The PDK used here is IHP SG13G2 with a modified .lib file: the timing, capacitance and power values were changed, while the .lef, .gds and wire RC files are unchanged. All results below are for the modified .lib, and differ from what the original PDK gives.

$ cat src/rtl/pos_cell_stream_reader_if.sv
// Particle stream link from the cell position reader
// to the force/motion pipeline.
interface pos_cell_stream_reader_if #(
  parameter int DATA_WIDTH = 96,
  parameter int ADDR_WIDTH = 8
);
  logic [DATA_WIDTH-1:0] out_data;
  logic [ADDR_WIDTH-1:0] out_pid;
  logic                  out_valid;
  logic                  out_ready;
  logic                  out_last;

  modport master (
    output out_data, out_pid, out_valid, out_last,
    input  out_ready
  );

  modport slave (
    input  out_data, out_pid, out_valid, out_last,
    output out_ready
  );
endinterface

$ cat src/rtl/pos_cell_stream_reader.sv
// Cell position read engine: fetches the particle count,
// then streams words 1..N through a credit-gated FWFT buffer.
module pos_cell_stream_reader #(
  parameter int DATA_WIDTH = 96,
  parameter int ADDR_WIDTH = 8,
  parameter int FIFO_DEPTH = 4
) (
  input  logic                  clk,
  input  logic                  rst,
  input  logic                  start,
  output logic                  busy,
  output logic                  done,
  output logic [ADDR_WIDTH-1:0] mem_addr,
  output logic                  mem_rden,
  output logic                  mem_wren,
  input  logic [DATA_WIDTH-1:0] mem_q,
  pos_cell_stream_reader_if.master stream
);
  localparam int PW = $clog2(FIFO_DEPTH);
  localparam int CW = $clog2(FIFO_DEPTH + 1) + 1;
  localparam logic [CW-1:0] DEPTH_C = CW'(FIFO_DEPTH);

  typedef enum logic [2:0] {
    S_IDLE,
    S_CNT_REQ,
    S_CNT_WAIT,
    S_STREAM,
    S_DRAIN,
    S_FIN
  } state_t;

  typedef struct packed {
    logic                  last;
    logic [ADDR_WIDTH-1:0] pid;
    logic [DATA_WIDTH-1:0] data;
  } ent_t;

  state_t                state_q;
  logic                  wait_q;
  logic [ADDR_WIDTH-1:0] n_q;
  logic [ADDR_WIDTH-1:0] next_q;
  logic [ADDR_WIDTH-1:0] addr_q;
  logic                  rden_q;
  logic                  issue_q;
  logic                  s1_q;
  logic                  s2_q;
  logic [ADDR_WIDTH-1:0] s1_pid_q;
  logic [ADDR_WIDTH-1:0] s2_pid_q;
  logic [CW-1:0]         inflight_q;
  logic [CW-1:0]         fifo_cnt_q;
  logic [PW-1:0]         wr_q;
  logic [PW-1:0]         rd_q;
  ent_t                  fifo_q [FIFO_DEPTH];

  ent_t                  head;
  ent_t                  wr_ent;
  logic [ADDR_WIDTH-1:0] cnt_w;
  logic [CW-1:0]         used;
  logic                  push;
  logic                  pop;
  logic                  can_issue;
  logic                  issue_go;

  function automatic logic [PW-1:0] ptr_inc(input logic [PW-1:0] p);
    return (p == PW'(FIFO_DEPTH - 1)) ? '0 : p + 1'b1;
  endfunction

  assign cnt_w     = mem_q[ADDR_WIDTH-1:0];
  assign head      = fifo_q[rd_q];
  assign push      = s2_q;
  assign pop       = stream.out_valid && stream.out_ready;
  // Slots already promised: buffered words plus reads in flight.
  assign used      = fifo_cnt_q + inflight_q - CW'(pop);
  assign can_issue = used < DEPTH_C;
  assign issue_go  = (state_q == S_STREAM && can_issue) ||
                     (state_q == S_CNT_WAIT && wait_q && cnt_w != '0);
  assign wr_ent    = '{last: (s2_pid_q == n_q),
                       pid:  s2_pid_q,
                       data: mem_q};

  assign mem_addr         = addr_q;
  assign mem_rden         = rden_q;
  assign mem_wren         = 1'b0;
  assign busy             = state_q != S_IDLE;
  assign done             = (state_q == S_FIN) || (pop && head.last);
  assign stream.out_valid = fifo_cnt_q != '0;
  assign stream.out_data  = head.data;
  assign stream.out_pid   = head.pid;
  assign stream.out_last  = head.last;

  always_ff @(posedge clk or posedge rst) begin
    if (rst) begin
      state_q    <= S_IDLE;
      wait_q     <= 1'b0;
      n_q        <= '0;
      next_q     <= '0;
      addr_q     <= '0;
      rden_q     <= 1'b0;
      issue_q    <= 1'b0;
      s1_q       <= 1'b0;
      s2_q       <= 1'b0;
      s1_pid_q   <= '0;
      s2_pid_q   <= '0;
      inflight_q <= '0;
    end else begin
      rden_q     <= issue_go;
      issue_q    <= issue_go;
      s1_q       <= issue_q;
      s2_q       <= s1_q;
      s1_pid_q   <= addr_q;
      s2_pid_q   <= s1_pid_q;
      inflight_q <= inflight_q + CW'(issue_go) - CW'(push);
      unique case (state_q)
        S_IDLE: begin
          if (start) begin
            state_q <= S_CNT_REQ;
            rden_q  <= 1'b1;
            addr_q  <= '0;
          end
        end
        S_CNT_REQ: begin
          state_q <= S_CNT_WAIT;
          wait_q  <= 1'b0;
        end
        S_CNT_WAIT: begin
          if (!wait_q) begin
            wait_q <= 1'b1;
          end else begin
            n_q <= cnt_w;
            if (cnt_w == '0) begin
              state_q <= S_FIN;
            end else begin
              addr_q  <= ADDR_WIDTH'(1);
              next_q  <= ADDR_WIDTH'(2);
              state_q <= (cnt_w == ADDR_WIDTH'(1)) ? S_DRAIN : S_STREAM;
            end
          end
        end
        S_STREAM: begin
          if (can_issue) begin
            addr_q <= next_q;
            if (next_q == n_q) state_q <= S_DRAIN;
            else               next_q  <= next_q + 1'b1;
          end
        end
        // Accepting word N finishes the run; nothing else is pending then.
        S_DRAIN: begin
          if (pop && head.last) state_q <= S_IDLE;
        end
        S_FIN: begin
          state_q <= S_IDLE;
        end
        default: state_q <= S_IDLE;
      endcase
    end
  end

  always_ff @(posedge clk or posedge rst) begin
    if (rst) begin
      wr_q       <= '0;
      rd_q       <= '0;
      fifo_cnt_q <= '0;
      for (int i = 0; i < FIFO_DEPTH; i++) fifo_q[i] <= '0;
    end else begin
      if (push) begin
        fifo_q[wr_q] <= wr_ent;
        wr_q         <= ptr_inc(wr_q);
      end
      if (pop) rd_q <= ptr_inc(rd_q);
      fifo_cnt_q <= fifo_cnt_q + CW'(push) - CW'(pop);
    end
  end

  a_no_overflow: assert property (@(posedge clk) disable iff (rst)
    !(push && !pop && fifo_cnt_q == DEPTH_C));
endmodule
$ cat src/flat_wrapper.sv
// flat-port wrapper written by rule: the top's interface ports become plain ports
module pos_cell_stream_reader_flat 
#(
  parameter int DATA_WIDTH = 96,
  parameter int ADDR_WIDTH = 8,
  parameter int FIFO_DEPTH = 4
)
  (clk, rst, start, busy, done, mem_addr, mem_rden, mem_wren, mem_q, stream_out_data, stream_out_pid, stream_out_valid, stream_out_last, stream_out_ready);
  pos_cell_stream_reader_if #(.DATA_WIDTH(DATA_WIDTH), .ADDR_WIDTH(ADDR_WIDTH)) stream_i ();
  input  logic clk;
  input  logic rst;
  input  logic start;
  output logic busy;
  output logic done;
  output logic [ADDR_WIDTH-1:0] mem_addr;
  output logic mem_rden;
  output logic mem_wren;
  input  logic [DATA_WIDTH-1:0] mem_q;
  output wire logic [$bits(stream_i.out_data)-1:0] stream_out_data;
  output wire logic [$bits(stream_i.out_pid)-1:0] stream_out_pid;
  output wire logic [$bits(stream_i.out_valid)-1:0] stream_out_valid;
  output wire logic [$bits(stream_i.out_last)-1:0] stream_out_last;
  input wire logic [$bits(stream_i.out_ready)-1:0] stream_out_ready;
  assign stream_out_data = stream_i.out_data;
  assign stream_out_pid = stream_i.out_pid;
  assign stream_out_valid = stream_i.out_valid;
  assign stream_out_last = stream_i.out_last;
  assign stream_i.out_ready = stream_out_ready;
  pos_cell_stream_reader #(.DATA_WIDTH(DATA_WIDTH), .ADDR_WIDTH(ADDR_WIDTH), .FIFO_DEPTH(FIFO_DEPTH)) u_core (.clk(clk), .rst(rst), .start(start), .busy(busy), .done(done), .mem_addr(mem_addr), .mem_rden(mem_rden), .mem_wren(mem_wren), .mem_q(mem_q), .stream(stream_i));
endmodule
$ cat config.mk
export PLATFORM = ihp-sg13g2
export DESIGN_NAME = pos_cell_stream_reader_flat
export DESIGN_NICKNAME = d
export VERILOG_FILES = /design/src/rtl/pos_cell_stream_reader_if.sv /design/src/rtl/pos_cell_stream_reader.sv /design/src/flat_wrapper.sv
export SDC_FILE = /design/constraint.sdc
export NUM_CORES = 1
export LEC_CHECK = 0
export BUFFER_PORTS_ARGS = -buffer_cell sg13g2_buf_1
export CAP_MARGIN = 40
export CORE_MARGIN = 35
export CORE_UTILIZATION = 50
export CTS_CLUSTER_DIAMETER = 30
export DETAILED_ROUTE_END_ITERATION = 10
export GPL_ROUTABILITY_DRIVEN = 0
export LIB_FILES = /design/modified/sg13g2_stdcell_typ_1p20V_25C.lib
export MAX_ROUTING_LAYER = Metal4
export PLACE_DENSITY = 0.71
export SLEW_MARGIN = 5
export SYNTH_ARGS = -nofsm -noshare
export SYNTH_HDL_FRONTEND = slang
export SYNTH_SLANG_ARGS = --single-unit
$ cat constraint.sdc
create_clock -name clk -period 8.95 [get_ports clk]
set_clock_uncertainty 0.05 [all_clocks]
set_input_delay 0.895 -clock clk [delete_from_list [all_inputs] [get_ports clk]]
set_output_delay 0.895 -clock clk [all_outputs]
set_load 0.05 [all_outputs]
$ cat ihp-sg13g2_excerpts/config.mk
# Excerpt of ihp-sg13g2/config.mk
# A value set with ?= is a default, which the design's own settings replace.
export DONT_USE_CELLS += \
sg13g2_lgcp_1 \
sg13g2_sighold \
sg13g2_slgcp_1 \
sg13g2_dfrbp_2
export MIN_ROUTING_LAYER    ?= Metal2
export MAX_ROUTING_LAYER    ?= Metal5
$ cat ihp-sg13g2_excerpts/tech.lef
# Excerpt of ihp-sg13g2/lef/sg13g2_tech.lef
LAYER Metal1
  TYPE ROUTING ;
  DIRECTION HORIZONTAL ;
  PITCH 0.42 ;
  WIDTH 0.16 ;
END Metal1
LAYER Metal2
  TYPE ROUTING ;
  DIRECTION VERTICAL ;
  PITCH 0.48 ;
  WIDTH 0.20 ;
END Metal2
LAYER Metal3
  TYPE ROUTING ;
  DIRECTION HORIZONTAL ;
  PITCH 0.42 ;
  WIDTH 0.20 ;
END Metal3
LAYER Metal4
  TYPE ROUTING ;
  DIRECTION VERTICAL ;
  PITCH 0.48 ;
  WIDTH 0.20 ;
END Metal4
LAYER Metal5
  TYPE ROUTING ;
  DIRECTION HORIZONTAL ;
  PITCH 0.42 ;
  WIDTH 0.20 ;
END Metal5
# Excerpt of ihp-sg13g2/lef/sg13g2_stdcell.lef
SITE CoreSite
  CLASS CORE ;
  SIZE 0.48 BY 3.78 ;
END CoreSite
$ cat ihp-sg13g2_excerpts/setRC.tcl
# Excerpt of ihp-sg13g2/setRC.tcl
# kohm/um and pF/um, for estimates until the routed wires are extracted.
set_layer_rc -layer Metal2 -resistance 2.53519E-03 -capacitance 1.69121E-04
set_layer_rc -layer Metal3 -resistance 1.54329E-03 -capacitance 1.82832E-04
set_layer_rc -layer Metal4 -resistance 6.31424E-04 -capacitance 1.66454E-04
set_layer_rc -layer Metal5 -resistance 6.84051E-04 -capacitance 8.57431E-05
set_wire_rc -signal -resistance 2.07259E-03 -capacitance 1.73072E-04
set_wire_rc -clock -resistance 2.48603E-03 -capacitance 1.44812E-04
$ cat ihp-sg13g2_excerpts/modified/cells.lib
/* modified .lib (not the original values) */
/* An excerpt, not the whole library; the values are the modified ones that the flow read. It holds,
   for a selection of cell families, the type with the most instances after synthesis (run 1). It
   also covers part of the worst setup path after synthesis (run 1). Delay tables are given for some
   arcs of that path, cut to the rows and columns near its slews and loads. Of an arc's conditions,
   only those that set its delay on the path are kept. The other tables are samples, cut to their
   first index points. Everything else is left out. */
/* /design/modified/sg13g2_stdcell_typ_1p20V_25C.lib (modified) */
library (sg13g2_stdcell_typ_1p20V_25C) {
  delay_model : table_lookup;
  capacitive_load_unit (1,pf);
  leakage_power_unit : "1pW";
  time_unit : "1ns";
  voltage_unit : "1V";
  input_threshold_pct_fall : 50;
  input_threshold_pct_rise : 50;
  nom_voltage : 1.2;
  output_threshold_pct_fall : 50;
  output_threshold_pct_rise : 50;
  slew_lower_threshold_pct_fall : 20;
  slew_lower_threshold_pct_rise : 20;
  slew_upper_threshold_pct_fall : 80;
  slew_upper_threshold_pct_rise : 80;
  power_lut_template (POWER_7x7ds1) {
    variable_1 : input_transition_time;
    variable_2 : total_output_net_capacitance;
  }
  lu_table_template (TIMING_DELAY_7x7ds1) {
    variable_1 : input_net_transition;
    variable_2 : total_output_net_capacitance;
  }
  power_lut_template (passive_POWER_7x1ds1) {
    variable_1 : input_transition_time;
  }
  cell (sg13g2_a21o_1) {
    area : 12.7008;
    cell_leakage_power : 212.117;
    pin (X) {
      direction : "output";
      function : "((A1*A2)+B1)";
      max_capacitance : 0.3;
      timing () {
        related_pin : "B1";
        timing_sense : positive_unate;
        timing_type : combinational;
        when : "(A1 * !A2)";
        cell_rise (TIMING_DELAY_7x7ds1) {
          index_1 ("0.0186, 0.0966");
          index_2 ("0.039, 0.0648");
          values ( \
            "0.120216, 0.173184", \
            "0.146671, 0.19954" \
          );
        }
      }
    }
    pin (A1) {
      direction : "input";
      capacitance : 0.00304369;
      rise_capacitance : 0.00303518;
      fall_capacitance : 0.00305221;
    }
    pin (A2) {
      direction : "input";
      capacitance : 0.00314422;
      rise_capacitance : 0.00319356;
      fall_capacitance : 0.00309487;
    }
    pin (B1) {
      direction : "input";
      capacitance : 0.00294743;
      rise_capacitance : 0.00301948;
      fall_capacitance : 0.00287539;
    }
  }
  cell (sg13g2_and3_1) {
    area : 12.7008;
    cell_leakage_power : 186.261;
    pin (X) {
      direction : "output";
      function : "(A*B*C)";
      max_capacitance : 0.3;
      timing () {
        related_pin : "A";
        timing_sense : positive_unate;
        timing_type : combinational;
        cell_rise (TIMING_DELAY_7x7ds1) {
          index_1 ("0.0186, 0.0966");
          index_2 ("0.001, 0.0234");
          values ( \
            "0.0602333, 0.11089", \
            "0.081539, 0.132538" \
          );
        }
      }
    }
    pin (A) {
      direction : "input";
      capacitance : 0.00245965;
      rise_capacitance : 0.00245274;
      fall_capacitance : 0.00246655;
    }
    pin (B) {
      direction : "input";
      capacitance : 0.00243898;
      rise_capacitance : 0.00247983;
      fall_capacitance : 0.00239812;
    }
    pin (C) {
      direction : "input";
      capacitance : 0.00244681;
      rise_capacitance : 0.00249931;
      fall_capacitance : 0.0023943;
    }
  }
  cell (sg13g2_buf_1) {
    area : 7.2576;
    cell_leakage_power : 135.69;
    pin (X) {
      direction : "output";
      function : "A";
      max_capacitance : 0.3;
      internal_power () {
        related_pin : "A";
        rise_power (POWER_7x7ds1) {
          index_1 ("0.0186, 0.0966, 0.174");
          index_2 ("0.001, 0.0234, 0.039");
          values ( \
            "0.00371437, 0.00398087, 0.00397403", \
            "0.00353798, 0.00375642, 0.00380634", \
            "0.00356268, 0.00372292, 0.00372852" \
          );
        }
      }
    }
    pin (A) {
      direction : "input";
      capacitance : 0.00185598;
      rise_capacitance : 0.00188004;
      fall_capacitance : 0.00183192;
    }
  }
  cell (sg13g2_buf_4) {
    area : 14.5152;
    pin (X) {
      direction : "output";
      function : "A";
      max_capacitance : 1.2;
      timing () {
        related_pin : "A";
        timing_sense : positive_unate;
        timing_type : combinational;
        cell_rise (TIMING_DELAY_7x7ds1) {
          index_1 ("0.0186, 0.0966");
          index_2 ("0.001, 0.0936");
          values ( \
            "0.0538557, 0.111319", \
            "0.0855471, 0.143909" \
          );
        }
      }
    }
    pin (A) {
      direction : "input";
      capacitance : 0.00303576;
      rise_capacitance : 0.00316454;
      fall_capacitance : 0.00290699;
    }
  }
  cell (sg13g2_dfrbpq_1) {
    area : 48.9888;
    cell_leakage_power : 755.564;
    pin (Q) {
      direction : "output";
      function : "IQ";
      max_capacitance : 0.3;
      timing () {
        related_pin : "CLK";
        timing_sense : non_unate;
        timing_type : rising_edge;
        cell_rise (TIMING_DELAY_7x7ds1) {
          index_1 ("0.0186, 0.0966");
          index_2 ("0.001, 0.0234");
          values ( \
            "0.162564, 0.230418", \
            "0.201638, 0.27009" \
          );
        }
      }
    }
    pin (CLK) {
      direction : "input";
      capacitance : 0.00232653;
      rise_capacitance : 0.00249425;
      fall_capacitance : 0.00213085;
      internal_power () {
        rise_power (passive_POWER_7x1ds1) {
          index_1 ("0.0186, 0.0966");
          values ( \
            "0.012041, 0.0116199" \
          );
        }
      }
    }
    pin (D) {
      direction : "input";
      capacitance : 0.00119248;
      rise_capacitance : 0.00118401;
      fall_capacitance : 0.00120096;
    }
    pin (RESET_B) {
      direction : "input";
      capacitance : 0.00427279;
      rise_capacitance : 0.00428114;
      fall_capacitance : 0.00426584;
    }
    ff (IQ,IQN) {
      clear : "RESET_B'";
      clocked_on : "CLK";
      next_state : "D";
    }
  }
  cell (sg13g2_inv_1) {
    area : 5.4432;
    cell_leakage_power : 61.1131;
    pin (Y) {
      direction : "output";
      function : "!(A)";
      max_capacitance : 0.3;
      timing () {
        related_pin : "A";
        timing_sense : negative_unate;
        timing_type : combinational;
        cell_rise (TIMING_DELAY_7x7ds1) {
          index_1 ("0.0186, 0.0966, 0.174");
          index_2 ("0.001, 0.0234");
          values ( \
            "0.0187139, 0.0772562", \
            "0.0362484, 0.115915", \
            "0.045008, 0.146537" \
          );
        }
      }
    }
    pin (A) {
      direction : "input";
      capacitance : 0.00321154;
      rise_capacitance : 0.0032695;
      fall_capacitance : 0.0031536;
    }
  }
  cell (sg13g2_mux2_1) {
    area : 18.144;
    cell_leakage_power : 305.46;
    pin (X) {
      direction : "output";
      function : "(!S*A0)+(S*A1)";
      max_capacitance : 0.3;
      timing () {
        related_pin : "A0";
        timing_sense : positive_unate;
        timing_type : combinational;
        cell_rise (TIMING_DELAY_7x7ds1) {
          index_1 ("0.0186, 0.0966");
          index_2 ("0.001, 0.0234");
          values ( \
            "0.0660981, 0.125182", \
            "0.0958103, 0.155173" \
          );
        }
      }
      internal_power () {
        related_pin : "S";
        rise_power (POWER_7x7ds1) {
          index_1 ("0.0186, 0.0966, 0.174");
          index_2 ("0.001, 0.0234, 0.039");
          values ( \
            "0.0109829, 0.0114434, 0.0114767", \
            "0.0108724, 0.0113095, 0.0113802", \
            "0.0108346, 0.0111861, 0.0112607" \
          );
        }
      }
    }
    pin (A0) {
      direction : "input";
      capacitance : 0.00255811;
      rise_capacitance : 0.00259717;
      fall_capacitance : 0.00251903;
    }
    pin (A1) {
      direction : "input";
      capacitance : 0.00265384;
      rise_capacitance : 0.00269275;
      fall_capacitance : 0.00261493;
    }
    pin (S) {
      direction : "input";
      capacitance : 0.00464629;
      rise_capacitance : 0.00468886;
      fall_capacitance : 0.00460371;
    }
  }
  cell (sg13g2_nand2_1) {
    area : 7.2576;
    cell_leakage_power : 77.9958;
    pin (Y) {
      direction : "output";
      function : "!(A*B)";
      max_capacitance : 0.3;
      timing () {
        related_pin : "A";
        timing_sense : negative_unate;
        timing_type : combinational;
        cell_rise (TIMING_DELAY_7x7ds1) {
          index_1 ("0.0186, 0.0966, 0.174");
          index_2 ("0.001, 0.0234");
          values ( \
            "0.0193103, 0.0738313", \
            "0.0371498, 0.110086", \
            "0.0460524, 0.138812" \
          );
        }
      }
    }
    pin (A) {
      direction : "input";
      capacitance : 0.00334768;
      rise_capacitance : 0.00339606;
      fall_capacitance : 0.0032993;
    }
    pin (B) {
      direction : "input";
      capacitance : 0.00345462;
      rise_capacitance : 0.00359139;
      fall_capacitance : 0.00331783;
    }
  }
  cell (sg13g2_nor2_1) {
    area : 7.2576;
    cell_leakage_power : 111.947;
    pin (Y) {
      direction : "output";
      function : "!(A+B)";
      max_capacitance : 0.3;
      timing () {
        related_pin : "A";
        timing_sense : negative_unate;
        timing_type : combinational;
        cell_rise (TIMING_DELAY_7x7ds1) {
          index_1 ("0.0186, 0.0966, 0.174");
          index_2 ("0.001, 0.0234");
          values ( \
            "0.0448843, 0.185021", \
            "0.0702033, 0.218323", \
            "0.0839608, 0.24738" \
          );
        }
      }
    }
    pin (A) {
      direction : "input";
      capacitance : 0.00334475;
      rise_capacitance : 0.0033134;
      fall_capacitance : 0.0033761;
    }
    pin (B) {
      direction : "input";
      capacitance : 0.00321097;
      rise_capacitance : 0.00329205;
      fall_capacitance : 0.00312987;
    }
  }
  cell (sg13g2_o21ai_1) {
    area : 9.072;
    cell_leakage_power : 200.091;
    pin (Y) {
      direction : "output";
      function : "!((A1+A2)*B1)";
      max_capacitance : 0.3;
      timing () {
        related_pin : "A1";
        timing_sense : negative_unate;
        timing_type : combinational;
        cell_rise (TIMING_DELAY_7x7ds1) {
          index_1 ("0.0186, 0.0966, 0.174");
          index_2 ("0.001, 0.0234");
          values ( \
            "0.0394365, 0.13194", \
            "0.0562555, 0.151059", \
            "0.0671916, 0.167421" \
          );
        }
      }
    }
    pin (A1) {
      direction : "input";
      capacitance : 0.00333783;
      rise_capacitance : 0.00342954;
      fall_capacitance : 0.00324613;
    }
    pin (A2) {
      direction : "input";
      capacitance : 0.00330719;
      rise_capacitance : 0.00349226;
      fall_capacitance : 0.00312212;
    }
    pin (B1) {
      direction : "input";
      capacitance : 0.00317753;
      rise_capacitance : 0.00326662;
      fall_capacitance : 0.00308844;
    }
  }
  cell (sg13g2_or2_1) {
    area : 9.072;
    cell_leakage_power : 96.5118;
    pin (X) {
      direction : "output";
      function : "(A+B)";
      max_capacitance : 0.3;
      timing () {
        related_pin : "A";
        timing_sense : positive_unate;
        timing_type : combinational;
        cell_rise (TIMING_DELAY_7x7ds1) {
          index_1 ("0.0186, 0.0966, 0.174");
          index_2 ("0.001, 0.0234, 0.039");
          values ( \
            "0.0450934, 0.0978728, 0.132619", \
            "0.0748243, 0.128022, 0.162811", \
            "0.0939976, 0.147891, 0.182647" \
          );
        }
      }
    }
    pin (A) {
      direction : "input";
      capacitance : 0.00187625;
      rise_capacitance : 0.00186907;
      fall_capacitance : 0.00188342;
    }
    pin (B) {
      direction : "input";
      capacitance : 0.00174581;
      rise_capacitance : 0.00178521;
      fall_capacitance : 0.00170641;
    }
  }
  cell (sg13g2_tielo) {
    area : 7.2576;
    cell_leakage_power : 62.4758;
    pin (L_LO) {
      direction : "output";
      function : "0";
    }
  }
  cell (sg13g2_xor2_1) {
    area : 14.5152;
    cell_leakage_power : 151.55;
    pin (X) {
      direction : "output";
      function : "(A^B)";
      max_capacitance : 0.3;
      timing () {
        related_pin : "A";
        timing_sense : non_unate;
        timing_type : combinational;
        cell_rise (TIMING_DELAY_7x7ds1) {
          index_1 ("0.0186, 0.0966");
          index_2 ("0.001, 0.0234");
          values ( \
            "0.0593135, 0.192574", \
            "0.088213, 0.226005" \
          );
        }
      }
    }
    pin (A) {
      direction : "input";
      capacitance : 0.00654961;
      rise_capacitance : 0.00662756;
      fall_capacitance : 0.00647164;
    }
    pin (B) {
      direction : "input";
      capacitance : 0.0058546;
      rise_capacitance : 0.00594712;
      fall_capacitance : 0.00576207;
    }
  }
}
The following results are with the modified .lib, not the original.
# == Yosys cells after proc, flatten, opt, wreduce, memory -nomap -nowiden ==
# Index checks and enable logic that the tools add are counted.
# totals
ff_bits,480
output_inout_bits,118
# classes
addsub,9
magnitude_cmp,4
eq_ne,17
muxes,29
bitwise,2
reduce_logical,20
# op_table
op,n
$bwmux 420,1
$mux 105,3
$bmux 105 s2,1
$demux 105 s2,1
$mux 8,8
$pmux 8 s3,1
$mux 3,7
$eq 8x8->1,2
$pmux 8 s2,1
$pmux 3 s5,1
$reduce_and 5->1,3
$sub 4x1->4,3
$add 4x1->4,2
$add 8x1->8 const B,1
$eq 8x1->1 const B,1
$logic_not 8->1,1
$ne 2x2->1 const B,4
$reduce_bool 8->1,1
$eq 3x2->1 const B,2
$eq 3x3->1 const B,2
$ge 3x3->1 const B,2
$logic_and 1x1->1,6
$ne 2x1->1 const B,3
$not 2->3,2
other kinds (15),22

# == Depth between registers and ports, before layout ==
# Gate-level depths: netlist (run 1).
# logic_depth
depth_word,8
ltp_mapped,11
mapped_depth_nobuf,7

# == Least setup slack after synthesis (run 1) ==
# OpenSTA, ideal clock, no wires.
# synth_timing
kind,input -> output
start,input port stream_out_ready
end,output port done
arrival_time_ns,1.183
required_time_ns,8.005
setup_slack_ns,6.822
stages,3
path_buffers,1
cell_sequence,buf_4 -> and3_1 -> a21o_1
# synth_between
elab_chain_len,3
# synth_lines
element,line_no,rtl
from (decl),flat_wrapper.sv:23,input wire logic [$bits(stream_i.out_ready)-1:0] stream_out_ready;
$logic_and 1x1->1,pos_cell_stream_reader.sv:71,assign pop = stream.out_valid && stream.out_ready;
$logic_and 1x1->1,pos_cell_stream_reader.sv:85,assign done = (state_q == S_FIN) || (pop && head.last);
$logic_or 1x1->1,pos_cell_stream_reader.sv:85,
to (decl),flat_wrapper.sv:14,output logic done;
# Every way passes these cells.

# == Worst setup path in the final report (run 1) ==
# layout_timing
start,register u_core.rd_q[1]
end,output port stream_out_data[72]
# layout_between
elab_chain_len,4
# layout_lines
element,line_no,rtl
from (decl),pos_cell_stream_reader.sv:52,logic [PW-1:0] rd_q;
from (signal assigned),pos_cell_stream_reader.sv:169,if (pop) rd_q <= ptr_inc(rd_q);
$not 2->3 (not written as such),pos_cell_stream_reader.sv:69,assign head = fifo_q[rd_q];
$bmux 105 s2,pos_cell_stream_reader.sv:69,
$mux 105 (not written as such) (2 in series),pos_cell_stream_reader.sv:69,
to (decl),flat_wrapper.sv:19,output wire logic [$bits(stream_i.out_data)-1:0] stream_out_data;
# Every way passes these cells. The select of a mux whose other input is x is not followed.

# == The excerpt's cells in the synthesized netlist (run 1) ==
# synth_cell_usage
lib_cell,n,area_um2
dfrbpq_1,480,23514.6
mux2_1,422,7656.8
buf_1,182,1320.9
o21ai_1,39,353.8
nand2_1,36,261.3
nor2_1,23,166.9
xor2_1,18,261.3
inv_1,14,76.2
buf_4,11,159.7
a21o_1,11,139.7
and3_1,8,101.6
or2_1,4,36.3
tielo,1,7.3
types not in the excerpt (28),241,5769.7
total,1490,39826.0

# == Worst setup path after synthesis (run 1), arc by arc ==
# OpenSTA, ideal clock, no wires.
# synth_launch
kind,input -> output
port_arrival_ns,0.8950
# synth_path_arcs
lib_cell,pins,edges,in_slew_ns,fanout,load_pF,cell_delay_ns
buf_4,A -> X,rise -> rise,0.0000,8,0.0283,0.0632
and3_1,A -> X,rise -> rise,0.0338,2,0.0065,0.0768
a21o_1,B1 -> X,rise -> rise,0.0326,1,0.0500,0.1475
# synth_path_end
arrival_time_ns,1.1826
required_time_ns,8.0050
setup_slack_ns,6.8224

The following results are with the modified .lib, not the original.
==> impl_results.md, run 1 <==
* Status: finished with violations
* Failing checks: fanout limit
* Max stage delay on crit path at around 0.34 ns
* Warnings, synthesis at 1
* Yosys top cell area share at 0.590
* Pwr Total at ~11 mW
* Slew @ Worst Pin at between 0.4 and 0.5 ns
* Clock insertion delay at the later pin of the skew report at 0.26 ns
* Final instance area at ~50000 um^2
* Die area at approximately 120000 um^2
* Internal at around 8.3 mW
* Area leader, netlist: dfrbpq_1
* Fraction of layout cells with a size suffix above 1 at 0.142
* Post-CTS Hold Fix Bufs at 0
* Initial DRC count at about 420
* Max cap viols at 0
* Total gr overflow at 0
* Final Hold Viols at 0
* Die H at 352 um
* # setup viols final at 0
* First drt pass iteration count at 5
* RSZ-0062 raised after global routing: no
* CP delay by family, top: buffers and inverters
* Slew HR at 0.823
* Placement Setup Slack at around 6 ns
* Sum of negative setup slack at 0 ns
* CP Capture Type: output pin
* Fin crit period at ~3.1 ns
* All-layer global routing usage at 0.109
* Maximum clock path buffer count at 4
* Max-fanout violation count at 1
* Fill cells at about 3.2k
* NetSw at 2.95 mW
* Synth Area per Inst at 26.7 um^2
* Fraction of the mapped netlist area in simple logic gates at 0.0337
* Area Overhead vs Synth at 24.5%
* Primary FF master, synth: dfrbpq_1
* Clock power frac at 0.257
* CP bufs+invs at 6
* WL final at ~76 mm
* Peak VDD IR at around 3100 uV
* Worst min-delay path class: reg2reg
* Vias per cell at 6.73
* Seq/Total Area, Yosys at 0.590
* DRT antenna net count at 0
* Multiplexer share of the synthesized area at 0.293
* CP startpoint kind: register
* CP arrival at 2.20 ns
* Flop pwr share at 0.452
* Hold slack at roughly 0.15 ns
* Placed inst area at approximately 41000 um^2
* Die width at approximately 350 um
* Most frequent CP cell: buf_1
* Buffers on Ports at 216
* Core area at roughly 78000 um^2
* WL/cell at between 30 and 40 um
* Global-route wire length before repair at around 110 mm
* Worst setup margin at a little under 6 ns
* Non-filler instance count after layout at a little under 2k
* Via count at 13.0k
* Synth cell types at 41
* Synthesized Nets at between 1.5k and 2k
* Comb power frac at 0.291
* DRC at 0
* PostCTS Resize Cnt at 0
* Critical path peak fanout at 8
* Clock sinks at 480
* Placed Cells incl. Taps at 1671
* Most frequent cells in the layout: 480 x dfrbpq_1, 422 x mux2_1, 409 x buf_1
* Clk root buf: buf_16
* Tapcells at 0
* Largest net degree at the start of global routing at 17
* DP Wirelength at ~55 mm
* Main combinational cell family by area after synthesis: multiplexers
* Sw Share at 0.263
* Post-synthesis xor/xnor area fraction at 0.00948
* Htree depth at 5
* Compound-gate portion of the synthesized area at 0.0184
* Leading cell type in the layout, fill and taps excluded: dfrbpq_1
* CTS tree: built
* Setup bufs post-CTS at 0
* Initial antenna violation count at 1
* Fin crit share at 0.352
* Largest cells by area after synthesis: dfrbpq_1 59%, mux2_1 19%, mux4_1 10%
* Setup CP Type: reg2out
* Pwr/cell area at around 230 nW/um^2
* Cells after Synth at between 1k and 1.5k
* P_leak at ~2600 nW
* Cts bufs inserted at 172
* #FFs+latches synth at 480
* Max-slew violation count at 0
* NumNets Final at 1945
* Row Count at 73
* Clock-pin slew on the worst setup and hold paths at about 0.01 ns
* Area of the multi-input gates at between 10000 and 15000 um^2
* Worst-path cell chain: buf_1 -> buf_1 -> buf_1 -> buf_1 -> buf_1 -> mux4_1 -> buf_1
* Vias in the first global route at 14.8k
* Initial core utilization at 0.512
* Mapped Area at approximately 40000 um^2
* Seq. cell area at 23500 um^2
* Achievable Freq at 0.318 GHz
* Req. time, crit path at 8.01 ns
* CP max stage cell: dfrbpq_1
* Final core utilization at 0.638
* Number of top-level pins at 218
-- final timing paths --
path,start,cells after the start,slack [ns],end
setup / recovery,u_core.rd_q[1],7,5.80,stream_out_data[72]
max in group asynchronous,rst,10,6.65,u_core.fifo_q[309]
setup reg to reg,u_core.push,10,6.64,u_core.fifo_q[383]
min in group asynchronous,rst,2,0.89,u_core.fifo_q[199]
hold reg to reg,u_core.s1_pid_q[4],0,0.15,u_core.s2_pid_q[4]
hold / removal,u_core.s1_pid_q[4],0,0.15,u_core.s2_pid_q[4]
-- flip-flops by register name, summed over array words and instances, names as in the netlist --
signal,flops
u_core.s2_pid_q,8
u_core.n_q,8
u_core.state_q,3
u_core.wr_q,2
u_core.mem_addr,8
u_core.s1_pid_q,8
u_core.fifo_q,420
u_core.inflight_q,4
u_core.rd_q,2
u_core.push,1
u_core.s1_q,1
u_core.next_q,8
u_core.mem_rden,1
u_core.fifo_cnt_q,4
u_core.wait_q,1
u_core.issue_q,1
-- cell families (layout without fill, tap and decap cells) --
family                 after synthesis  count (layout)
flip-flops                         480             480
multiplexers                       527             527
other                                1               2
AO/OA/AOI/OAI                       71              71
AND/OR/NAND/NOR                    141             141
XOR/XNOR                            26              26
buffers and inverters              244             680
-- synthesized netlist by cell type (11+ instances only) --
cell,number
inv_1,14
nand2_1,36
a21o_1,11
mux2_1,422
nor2_1,23
buf_1,182
dfrbpq_1,480
xor2_1,18
mux4_1,105
o21ai_1,39
buf_4,11
buf_2,23
-- cell type report --
type	count	share of cell area
clock buffer	221	0.174
clock inverter	34	0.00541
sequential	480	0.474
multi-input combinational	765	0.285
antenna	1	0.000110
timing repair buffer	409	0.0599
tie	1	0.000146
inverter	16	0.00183
-- worst register-to-register path: stages (launching register included) --
cell,delay (ns)
dfrbpq_1,0.28
inv_2,0.14
nor2_1,0.09
nand2b_1,0.20
buf_1,0.23
buf_1,0.20
buf_1,0.20
buf_1,0.20
buf_1,0.19
buf_1,0.21
mux2_1,0.19
-- power groups by stage --
stage / Combinational, mW / Clock, mW / Sequential, mW
after floorplan: 2.78 / 0 / 5.00
after global placement: 3.24 / 0 / 5.05
after detailed placement: 3.29 / 0 / 5.07
after CTS: 3.32 / 2.89 / 5.07
after global routing: 3.49 / 3.00 / 5.14
final: 3.27 / 2.88 / 5.07
-- layer usage --
layer | vias to the layer above | wire [um] | track usage
Metal5 | - | 0 | -
Metal4 | 0 | 692 | 0.000170
Metal3 | 140 | 39000 | 0.145
Metal2 | 6230 | 36000 | 0.171
Metal1 | 6603 | - | -
Note: power is estimated with default switching activity, not from simulation.
==> inputs of run 2 (changes only) <==
--- a/config.mk
+++ b/config.mk
@@ -14,7 +14,7 @@
 export GPL_ROUTABILITY_DRIVEN = 0
 export LIB_FILES = /design/modified/sg13g2_stdcell_typ_1p20V_25C.lib
 export MAX_ROUTING_LAYER = Metal4
-export PLACE_DENSITY = 0.71
+export PLACE_DENSITY = 0.74
 export SLEW_MARGIN = 5
 export SYNTH_ARGS = -nofsm -noshare
 export SYNTH_HDL_FRONTEND = slang
==> constraint.sdc (replaced) <==
create_clock -name clk -period 2.7 [get_ports clk]
set_clock_uncertainty 0.05 [all_clocks]
set_input_delay 0.27 -clock clk [delete_from_list [all_inputs] [get_ports clk]]
set_output_delay 0.27 -clock clk [all_outputs]
set_load 0.05 [all_outputs]
The following results are with the modified .lib, not the original.
==> impl_results.md, run 2 (same netlist as run 1, synthesis figures left out) <==
* CP bufs+invs at 4 (was 6)
* HP Start: mem_q[18] (was u_core.s1_pid_q[4])
* Maximum clock path buffer count at 4 (unchanged)
* Via count at 13.1k (was 13.0k)
* Slew HR at 0.842 (was 0.823)
* Clk root buf: buf_16 (unchanged)
* Cts bufs inserted at 173 (was 172)
* Vias in the first global route at 14.8k (about the same)
* Setup bufs post-CTS at 0 (unchanged)
* Clock-pin slew on the worst setup and hold paths at 0.02 ns (was 0.01 ns)
* Peak VDD IR at 6350 uV (was 3130 uV)
* Number of top-level pins at 218 (unchanged)
* Tapcells at 0 (unchanged)
* Hold path endpoint: u_core.fifo_q[228] (was u_core.s2_pid_q[4])
* Global-route wire length before repair at 117 mm (was 114 mm)
* Setup CP Type: reg2out (unchanged)
* Status: finished with violations (unchanged)
* Fin crit share at 0.702
* PostCTS Resize Cnt at 0 (unchanged)
* Fill cells at 3221 (was 3242)
* DRC at 0 (unchanged)
* Initial DRC count at 594 (was 421)
* Die area at 124000 um^2 (unchanged)
* Worst min-delay path class: in2reg (was reg2reg)
* # setup viols final at 0 (unchanged)
* Slew @ Worst Pin at 0.397 ns (was 0.443 ns)
* Fraction of layout cells with a size suffix above 1 at 0.144 (was 0.142)
* Hold slack at 0.136 ns (was 0.145 ns)
* Row Count at 73 (unchanged)
* Failing checks: fanout limit (unchanged)
* Sum of negative setup slack at 0 ns (unchanged)
* Initial core utilization at 0.512 (unchanged)
* FF-to-FF Start: u_core.fifo_cnt_q[3] (was u_core.push)
* Placed inst area at 40800 um^2 (was 40700 um^2)
* Most frequent cells in the layout: 480 x dfrbpq_1, 422 x mux2_1, 412 x buf_1 (was 480 x dfrbpq_1, 422 x mux2_1, 409 x buf_1)
* Req. time, crit path at 2.38 ns (was 8.01 ns)
* Worst r2r path cells at 8 (was 10)
* Die H at 352 um (unchanged)
* Area Overhead vs Synth at 25.2% (was 24.5%)
* DP Wirelength at 56.0 mm (was 55.5 mm)
* Number of diodes at 0 (was 1)
* Total gr overflow at 0 (unchanged)
* Reg-to-reg slack, setup at 0.94 ns (was 6.64 ns)
* CP Capture Type: output pin (unchanged)
* Die width at 352 um (unchanged)
* Buffers on Ports at 216 (unchanged)
* Max-slew violation count at 0 (unchanged)
* Max stage delay on crit path at 0.28 ns (was 0.34 ns)
* Post-CTS Hold Fix Bufs at 0 (unchanged)
* Pwr/cell area at 752 nW/um^2 (was 226 nW/um^2)
* P_leak at 2640 nW (was 2650 nW)
* Worst-path cell chain: buf_2 -> buf_2 -> buf_1 -> mux4_1 -> buf_1 (was buf_1 -> buf_1 -> buf_1 -> buf_1 -> buf_1 -> mux4_1 -> buf_1)
* CP delay by family, top: buffers and inverters (unchanged)
* CP arrival at 1.57 ns (was 2.20 ns)
* Leading cell type in the layout, fill and taps excluded: dfrbpq_1 (unchanged)
* RSZ-0062 raised after global routing: no (unchanged)
* Reg2reg end: u_core.next_q[7] (was u_core.fifo_q[383])
* Final Hold Viols at 0 (unchanged)
* Clock sinks at 480 (unchanged)
* Max-fanout violation count at 1 (unchanged)
* Hold Crit Depth at 2 (was 0)
* Final instance area at 49900 um^2 (was 49600 um^2)
* Achievable Freq at 0.528 GHz
* Max cap viols at 0 (unchanged)
* Largest net degree at the start of global routing at 17 (unchanged)
* Most flops, register: u_core.fifo_q (unchanged)
* NumNets Final at 1955 (was 1945)
* Fin crit period at 1.89 ns
* WL/cell at 40.7 um (was 39.3 um)
* Htree depth at 5 (unchanged)
* CTS tree: built (unchanged)
* WL final at 78.6 mm (was 75.7 mm)
* Critical path peak fanout at 8 (unchanged)
* Core area at 77700 um^2 (unchanged)
* All-layer global routing usage at 0.114 (was 0.109)
* CP max stage cell: dfrbpq_1 (unchanged)
* Clock insertion delay at the later pin of the skew report at 0.26 ns (about the same)
* First drt pass iteration count at 5 (unchanged)
* DRT antenna net count at 0 (unchanged)
* CP startpoint kind: register (unchanged)
* Initial antenna violation count at 0 (was 1)
* Number of flip-flops in the largest register at 420 (unchanged)
* Vias per cell at 6.76 (was 6.73)
-- run 2: metrics by stage --
stage                      util  instances  total power [mW]  setup WS, ns
after floorplan               -       1490              25.5         0.565
after global placement    0.524       1680              27.5          1.03
after detailed placement  0.524       1680              27.7         0.980
after CTS                 0.641       1934              37.7         0.756
after global routing      0.641       1934              38.9         0.673
final                     0.641       1934              37.5         0.805
-- run 2: how the worst max path moves through the flow --
stage / startpoint / end / slack [ns] / cells past startpoint
3_3_place_gp: u_core.push / u_core.fifo_q[110] / 1.03 / 7
3_5_place_dp: u_core.fifo_cnt_q[3] / u_core.next_q[7] / 0.98 / 8
5_1_grt: u_core.rd_q[0] / stream_out_data[71] / 0.67 / 5
4_1_cts: u_core.rd_q[1] / stream_out_data[55] / 0.76 / 5
2_1_floorplan: rst / u_core.fifo_cnt_q[0] / 0.56 / 1
6_report: u_core.rd_q[1] / stream_out_data[53] / 0.81 / 5
-- run 2: where the power goes --
group	internal, mW	switching, mW	total (mW)
Sequential	15.6	1.26	16.8
Clock	6.80	3.01	9.81
Combinational	5.19	5.68	10.9
-- run 2: worst register-to-register path, stage delays in order, from the launching register on --
cell and delay, ns:
dfrbpq_1 0.25, xnor2_1 0.24, nand2_1 0.09, a221oi_1 0.27, a221oi_1 0.23, buf_1 0.15, buf_1 0.15, or4_1 0.19
o21ai_1 0.02
-- run 2: area by class of cell --
class,instances,area [um^2],share of cell area
multi-input cells,765,14100,0.283
clock inverters,28,236,0.00473
clock buffers,226,8850,0.178
flip-flops and latches,480,23500,0.472
tie cells,1,7.26,0.000146
repair buffers,418,3040,0.0611
inverters,16,96.2,0.00193
-- run 2: metal layers --
layer	global-route usage	vias up	wire, um
Metal5	-	-	0
Metal4	0.000375	0	984
Metal1	-	6625	-
Metal2	0.182	6298	37900
Metal3	0.150	142	39800
==> inputs of run 3 (changes only) <==
--- a/config.mk
+++ b/config.mk
@@ -5,6 +5,7 @@
 export SDC_FILE = /design/constraint.sdc
 export NUM_CORES = 1
 export LEC_CHECK = 0
+export ABC_AREA = 1
 export BUFFER_PORTS_ARGS = -buffer_cell sg13g2_buf_1
 export CAP_MARGIN = 40
 export CORE_MARGIN = 35
==> constraint.sdc (replaced) <==
create_clock -name clk -period 1.7 [get_ports clk]
set_clock_uncertainty 0.05 [all_clocks]
set_input_delay 0.17 -clock clk [delete_from_list [all_inputs] [get_ports clk]]
set_output_delay 0.17 -clock clk [all_outputs]
set_load 0.05 [all_outputs]
The following results are with the modified .lib, not the original.
==> impl_results.md, run 3 <==
* Status: finished with violations (unchanged)
* Failing checks: fanout limit (unchanged)
* Worst-path cell chain: buf_2 -> buf_1 -> buf_2 -> buf_1 -> buf_1 -> a21oi_1 -> a22oi_1 -> buf_2 (was buf_2 -> buf_2 -> buf_1 -> mux4_1 -> buf_1)
* Most flops, register: u_core.fifo_q (unchanged)
* # setup viols final at 0 (unchanged)
* Via count at 19.2k (was 13.1k)
* Synthesized Nets at 2504 (was 1590)
* Peak VDD IR at 31200 uV (was 6350 uV)
* Worst setup path end: stream_out_data[81] (was stream_out_data[53])
* Synth cell types at 31 (was 41)
* Setup CP Type: reg2out (unchanged)
* Area of the multi-input gates at 13400 um^2 (was 14100 um^2)
* Metal3 WL at 42.4 mm (was 39.8 mm)
* Flop pwr share at 0.464 (was 0.449)
* First drt pass iteration count at 5 (unchanged)
* Primary FF master, synth: dfrbpq_1 (unchanged)
* Number of flip-flops in the largest register at 420 (unchanged)
* DRT antenna net count at 0 (unchanged)
* Warnings, synthesis at 1 (unchanged)
* Initial DRC count at 1094 (was 594)
* Req. time, crit path at 1.48 ns (was 2.38 ns)
* Vias in the first global route at 19.7k (was 14.8k)
* FF-to-FF Start: u_core.inflight_q[1] (was u_core.fifo_cnt_q[3])
* Clock sinks at 480 (unchanged)
* All-layer global routing usage at 0.128 (was 0.114)
* Clk root buf: buf_16 (unchanged)
* Synth Area per Inst at 16.4 um^2 (was 26.7 um^2)
* Initial antenna violation count at 2 (was 0)
* Largest cells by area after synthesis: dfrbpq_1 59%, nand2_1 13%, o21ai_1 11% (was dfrbpq_1 59%, mux2_1 19%, mux4_1 10%)
* Sw Share at 0.318 (was 0.265)
* Area leader, netlist: dfrbpq_1 (unchanged)
* Fraction of layout cells with a size suffix above 1 at 0.141 (was 0.144)
* Buffers on Ports at 216 (unchanged)
* Pwr/cell area at 1090 nW/um^2 (was 752 nW/um^2)
* Seq. cell area at 23500 um^2 (unchanged)
* Placed Cells incl. Taps at 2763 (was 1680)
* Die area at 123000 um^2 (was 124000 um^2)
* WL Metal4 at 2.85 mm (was 984 um)
* Synth top cells by count: 693 x nand2_1, 480 x dfrbpq_1, 461 x o21ai_1 (was 480 x dfrbpq_1, 422 x mux2_1, 182 x buf_1)
* Reg2reg end: u_core.inflight_q[3] (was u_core.next_q[7])
* Fin crit share at 0.919
* Die width at 351 um (was 352 um)
* Achievable Freq at 0.640 GHz
* Crit path depth at 8 (was 5)
* WL/cell at 29.1 um (was 40.7 um)
* Final Hold Viols at 0 (unchanged)
* Reg-to-reg slack, setup at 0.19 ns (was 0.94 ns)
* Fin crit period at roughly 1.6 ns
* Core area at 77500 um^2 (was 77700 um^2)
* Internal at 38.3 mW (was 27.6 mW)
* Wl on Metal2 at 43.8 mm (was 37.9 mm)
* Final instance area at 51700 um^2 (was 49900 um^2)
* Count leader, synth: nand2_1 (was dfrbpq_1)
* CP delay by family, top: buffers and inverters (unchanged)
* NetSw at 17.8 mW (was 9.95 mW)
* Area Overhead vs Synth at 30.8% (was 25.2%)
* CP bufs+invs at 6 (was 4)
* Vias per cell at 6.28 (was 6.76)
* Critical path peak fanout at 8 (unchanged)
* CP arrival at 1.34 ns (was 1.57 ns)
* Clock-pin slew on the worst setup and hold paths at 0.02 ns (about the same)
* Maximum clock path buffer count at 4 (unchanged)
* DP Wirelength at 63.5 mm (was 56.0 mm)
* Max-slew violation count at 0 (unchanged)
* Max cap viols at 0 (unchanged)
* Global-route wire length before repair at 138 mm (was 117 mm)
* WL final at 89.0 mm (was 78.6 mm)
* Seq/Total Area, Yosys at 0.595 (was 0.590)
* Placed inst area at 42100 um^2 (was 40800 um^2)
* Mapped Area at 39500 um^2 (was 39800 um^2)
* Slew @ Worst Pin at 0.312 ns (was 0.397 ns)
* CP startpoint kind: register (unchanged)
* P_leak at 2460 nW (was 2640 nW)
* Cells after Synth at 2404 (was 1490)
* Clock power frac at 0.273 (was 0.261)
* DRC at 0 (unchanged)
* Most frequent cells in the layout: 693 x nand2_1, 480 x dfrbpq_1, 461 x o21ai_1 (was 480 x dfrbpq_1, 422 x mux2_1, 412 x buf_1)
* CP max stage cell: dfrbpq_1 (unchanged)
* Max stage delay on crit path at 0.20 ns (was 0.28 ns)
* Sum of negative setup slack at 0 ns (unchanged)
* #FFs+latches synth at 480 (unchanged)
* Worst r2r path cells at 14 (was 8)
* RSZ-0062 raised after global routing: yes (was no)
* Setup bufs post-CTS at 0 (unchanged)
* Comb power frac at 0.263 (was 0.290)
* Die H at 351 um (was 352 um)
* Largest net degree at the start of global routing at 17 (unchanged)
* Tapcells at 0 (unchanged)
* CP Capture Type: output pin (unchanged)
* Non-filler instance count after layout at 3059 (was 1934)
* Yosys top cell area share at 0.595 (was 0.590)
* Critical Path Start: u_core.rd_q[0] (was u_core.rd_q[1])
* Slew HR at 0.876 (was 0.842)
* Total gr overflow at 0 (unchanged)
* Cts bufs inserted at 170 (was 173)
* Initial core utilization at 0.510 (was 0.512)
* Worst min-delay path class: in2reg (unchanged)
* Leading cell type in the layout, fill and taps excluded: nand2_1 (was dfrbpq_1)
* Clock insertion delay at the later pin of the skew report at 0.26 ns (about the same)
* NumNets Final at 3070 (was 1955)
* Hold Crit Depth at 3 (was 2)
* Fill cells at 3459 (was 3221)
* CTS tree: built (unchanged)
* Row Count at 73 (unchanged)
* Number of top-level pins at 218 (unchanged)
* Htree depth at 5 (unchanged)
* Max-fanout violation count at 1 (unchanged)
-- run 3: changes by cell type in the layout (fill, tap and decap cells not counted), sizes merged, moves of 135 or more --
cell / before / now
mux2: 422 / 1
inv: 44 / 179
o21ai: 39 / 461
buf: 644 / 793
a21oi: 12 / 218
nand2: 38 / 704
-- run 3: cells by family after synthesis --
| family | after synthesis | synth area share |
|---|---|---|
| AO/OA/AOI/OAI | 784 | 0.185 |
| XOR/XNOR | 30 | 0.0110 |
| AND/OR/NAND/NOR | 754 | 0.143 |
| buffers and inverters | 354 | 0.0662 |
| flip-flops | 480 | 0.595 |
| multiplexers | 1 | 0.000459 |
| other | 1 | 0.000184 |
-- run 3: metal layers --
layer | global-route usage | share of wire | vias to the layer above
Metal1 | - | - | 9590
Metal5 | - | 0 | -
Metal4 | 0.000752 | 0.032 | 0
Metal3 | 0.157 | 0.48 | 521
Metal2 | 0.218 | 0.49 | 9108
-- run 3: cell type report --
cell class / instances / area share
diodes: 2 / 0.000211
clock buffers: 224 / 0.168
clock inverters: 35 / 0.00555
inverters: 144 / 0.0167
multi-input cells: 1569 / 0.259
flip-flops and latches: 480 / 0.455
tie cells: 1 / 0.000140
repair buffers: 604 / 0.0957
-- run 3: worst reg2reg max path, stage by stage (launching register included) --
cell and delay (ns):
dfrbpq_1 0.31, inv_8 0.05, nand2_2 0.04, nand2_1 0.06
o21ai_1 0.09, nand2_2 0.07, inv_2 0.03, nand2_2 0.03
nand2_1 0.03, o21ai_1 0.07, o21ai_1 0.19, nand3_1 0.18
o21ai_1 0.10, nand2_2 0.05, nand2_2 0.03
-- run 3: worst min path at each step --
stage	slack, ns	to	start
floorplan	0.14	u_core.push	u_core.s1_q
global placement	0.14	u_core.s2_pid_q[3]	u_core.s1_pid_q[3]
detailed placement	0.14	u_core.push	u_core.s1_q
CTS	0.0005	u_core.fifo_q[25]	mem_q[25]
global route	0.004	u_core.fifo_q[71]	mem_q[71]
finish	0.05	u_core.fifo_q[131]	mem_q[26]
-- run 3: stage by stage --
step | utilization | power [mW] | hold WS [ns] | worst slack (ns)
6_report | 0.667 | 56.1 | 0.0467 | 0.138
5_1_grt | 0.667 | 58.5 | 0.00353 | -0.00679
2_1_floorplan | - | 36.0 | 0.140 | 0.455
3_5_place_dp | 0.544 | 40.5 | 0.141 | 0.243
3_3_place_gp | 0.544 | 40.0 | 0.142 | 0.259
4_1_cts | 0.667 | 56.2 | 0.000546 | 0.0471
-- run 3: timing repair --
| action | in CTS | in global routing |
|---|---|---|
| resized for setup | 2 | 13 |
| endpoints found under the setup margin | 5 | 30 |
| hold buffers | 35 | 0 |
| hold endpoints to repair | 103 | 0 |
-- run 3: power by group through the flow --
| stage | logic, mW | registers [mW] | clock network, mW |
|---|---|---|---|
| 3_5_place_dp | 14.5 | 26.0 | 0 |
| 3_3_place_gp | 14.1 | 25.9 | 0 |
| 2_1_floorplan | 10.7 | 25.3 | 0 |
| 6_report | 14.8 | 26.0 | 15.3 |
| 4_1_cts | 14.8 | 26.0 | 15.4 |
| 5_1_grt | 16.2 | 26.3 | 15.9 |
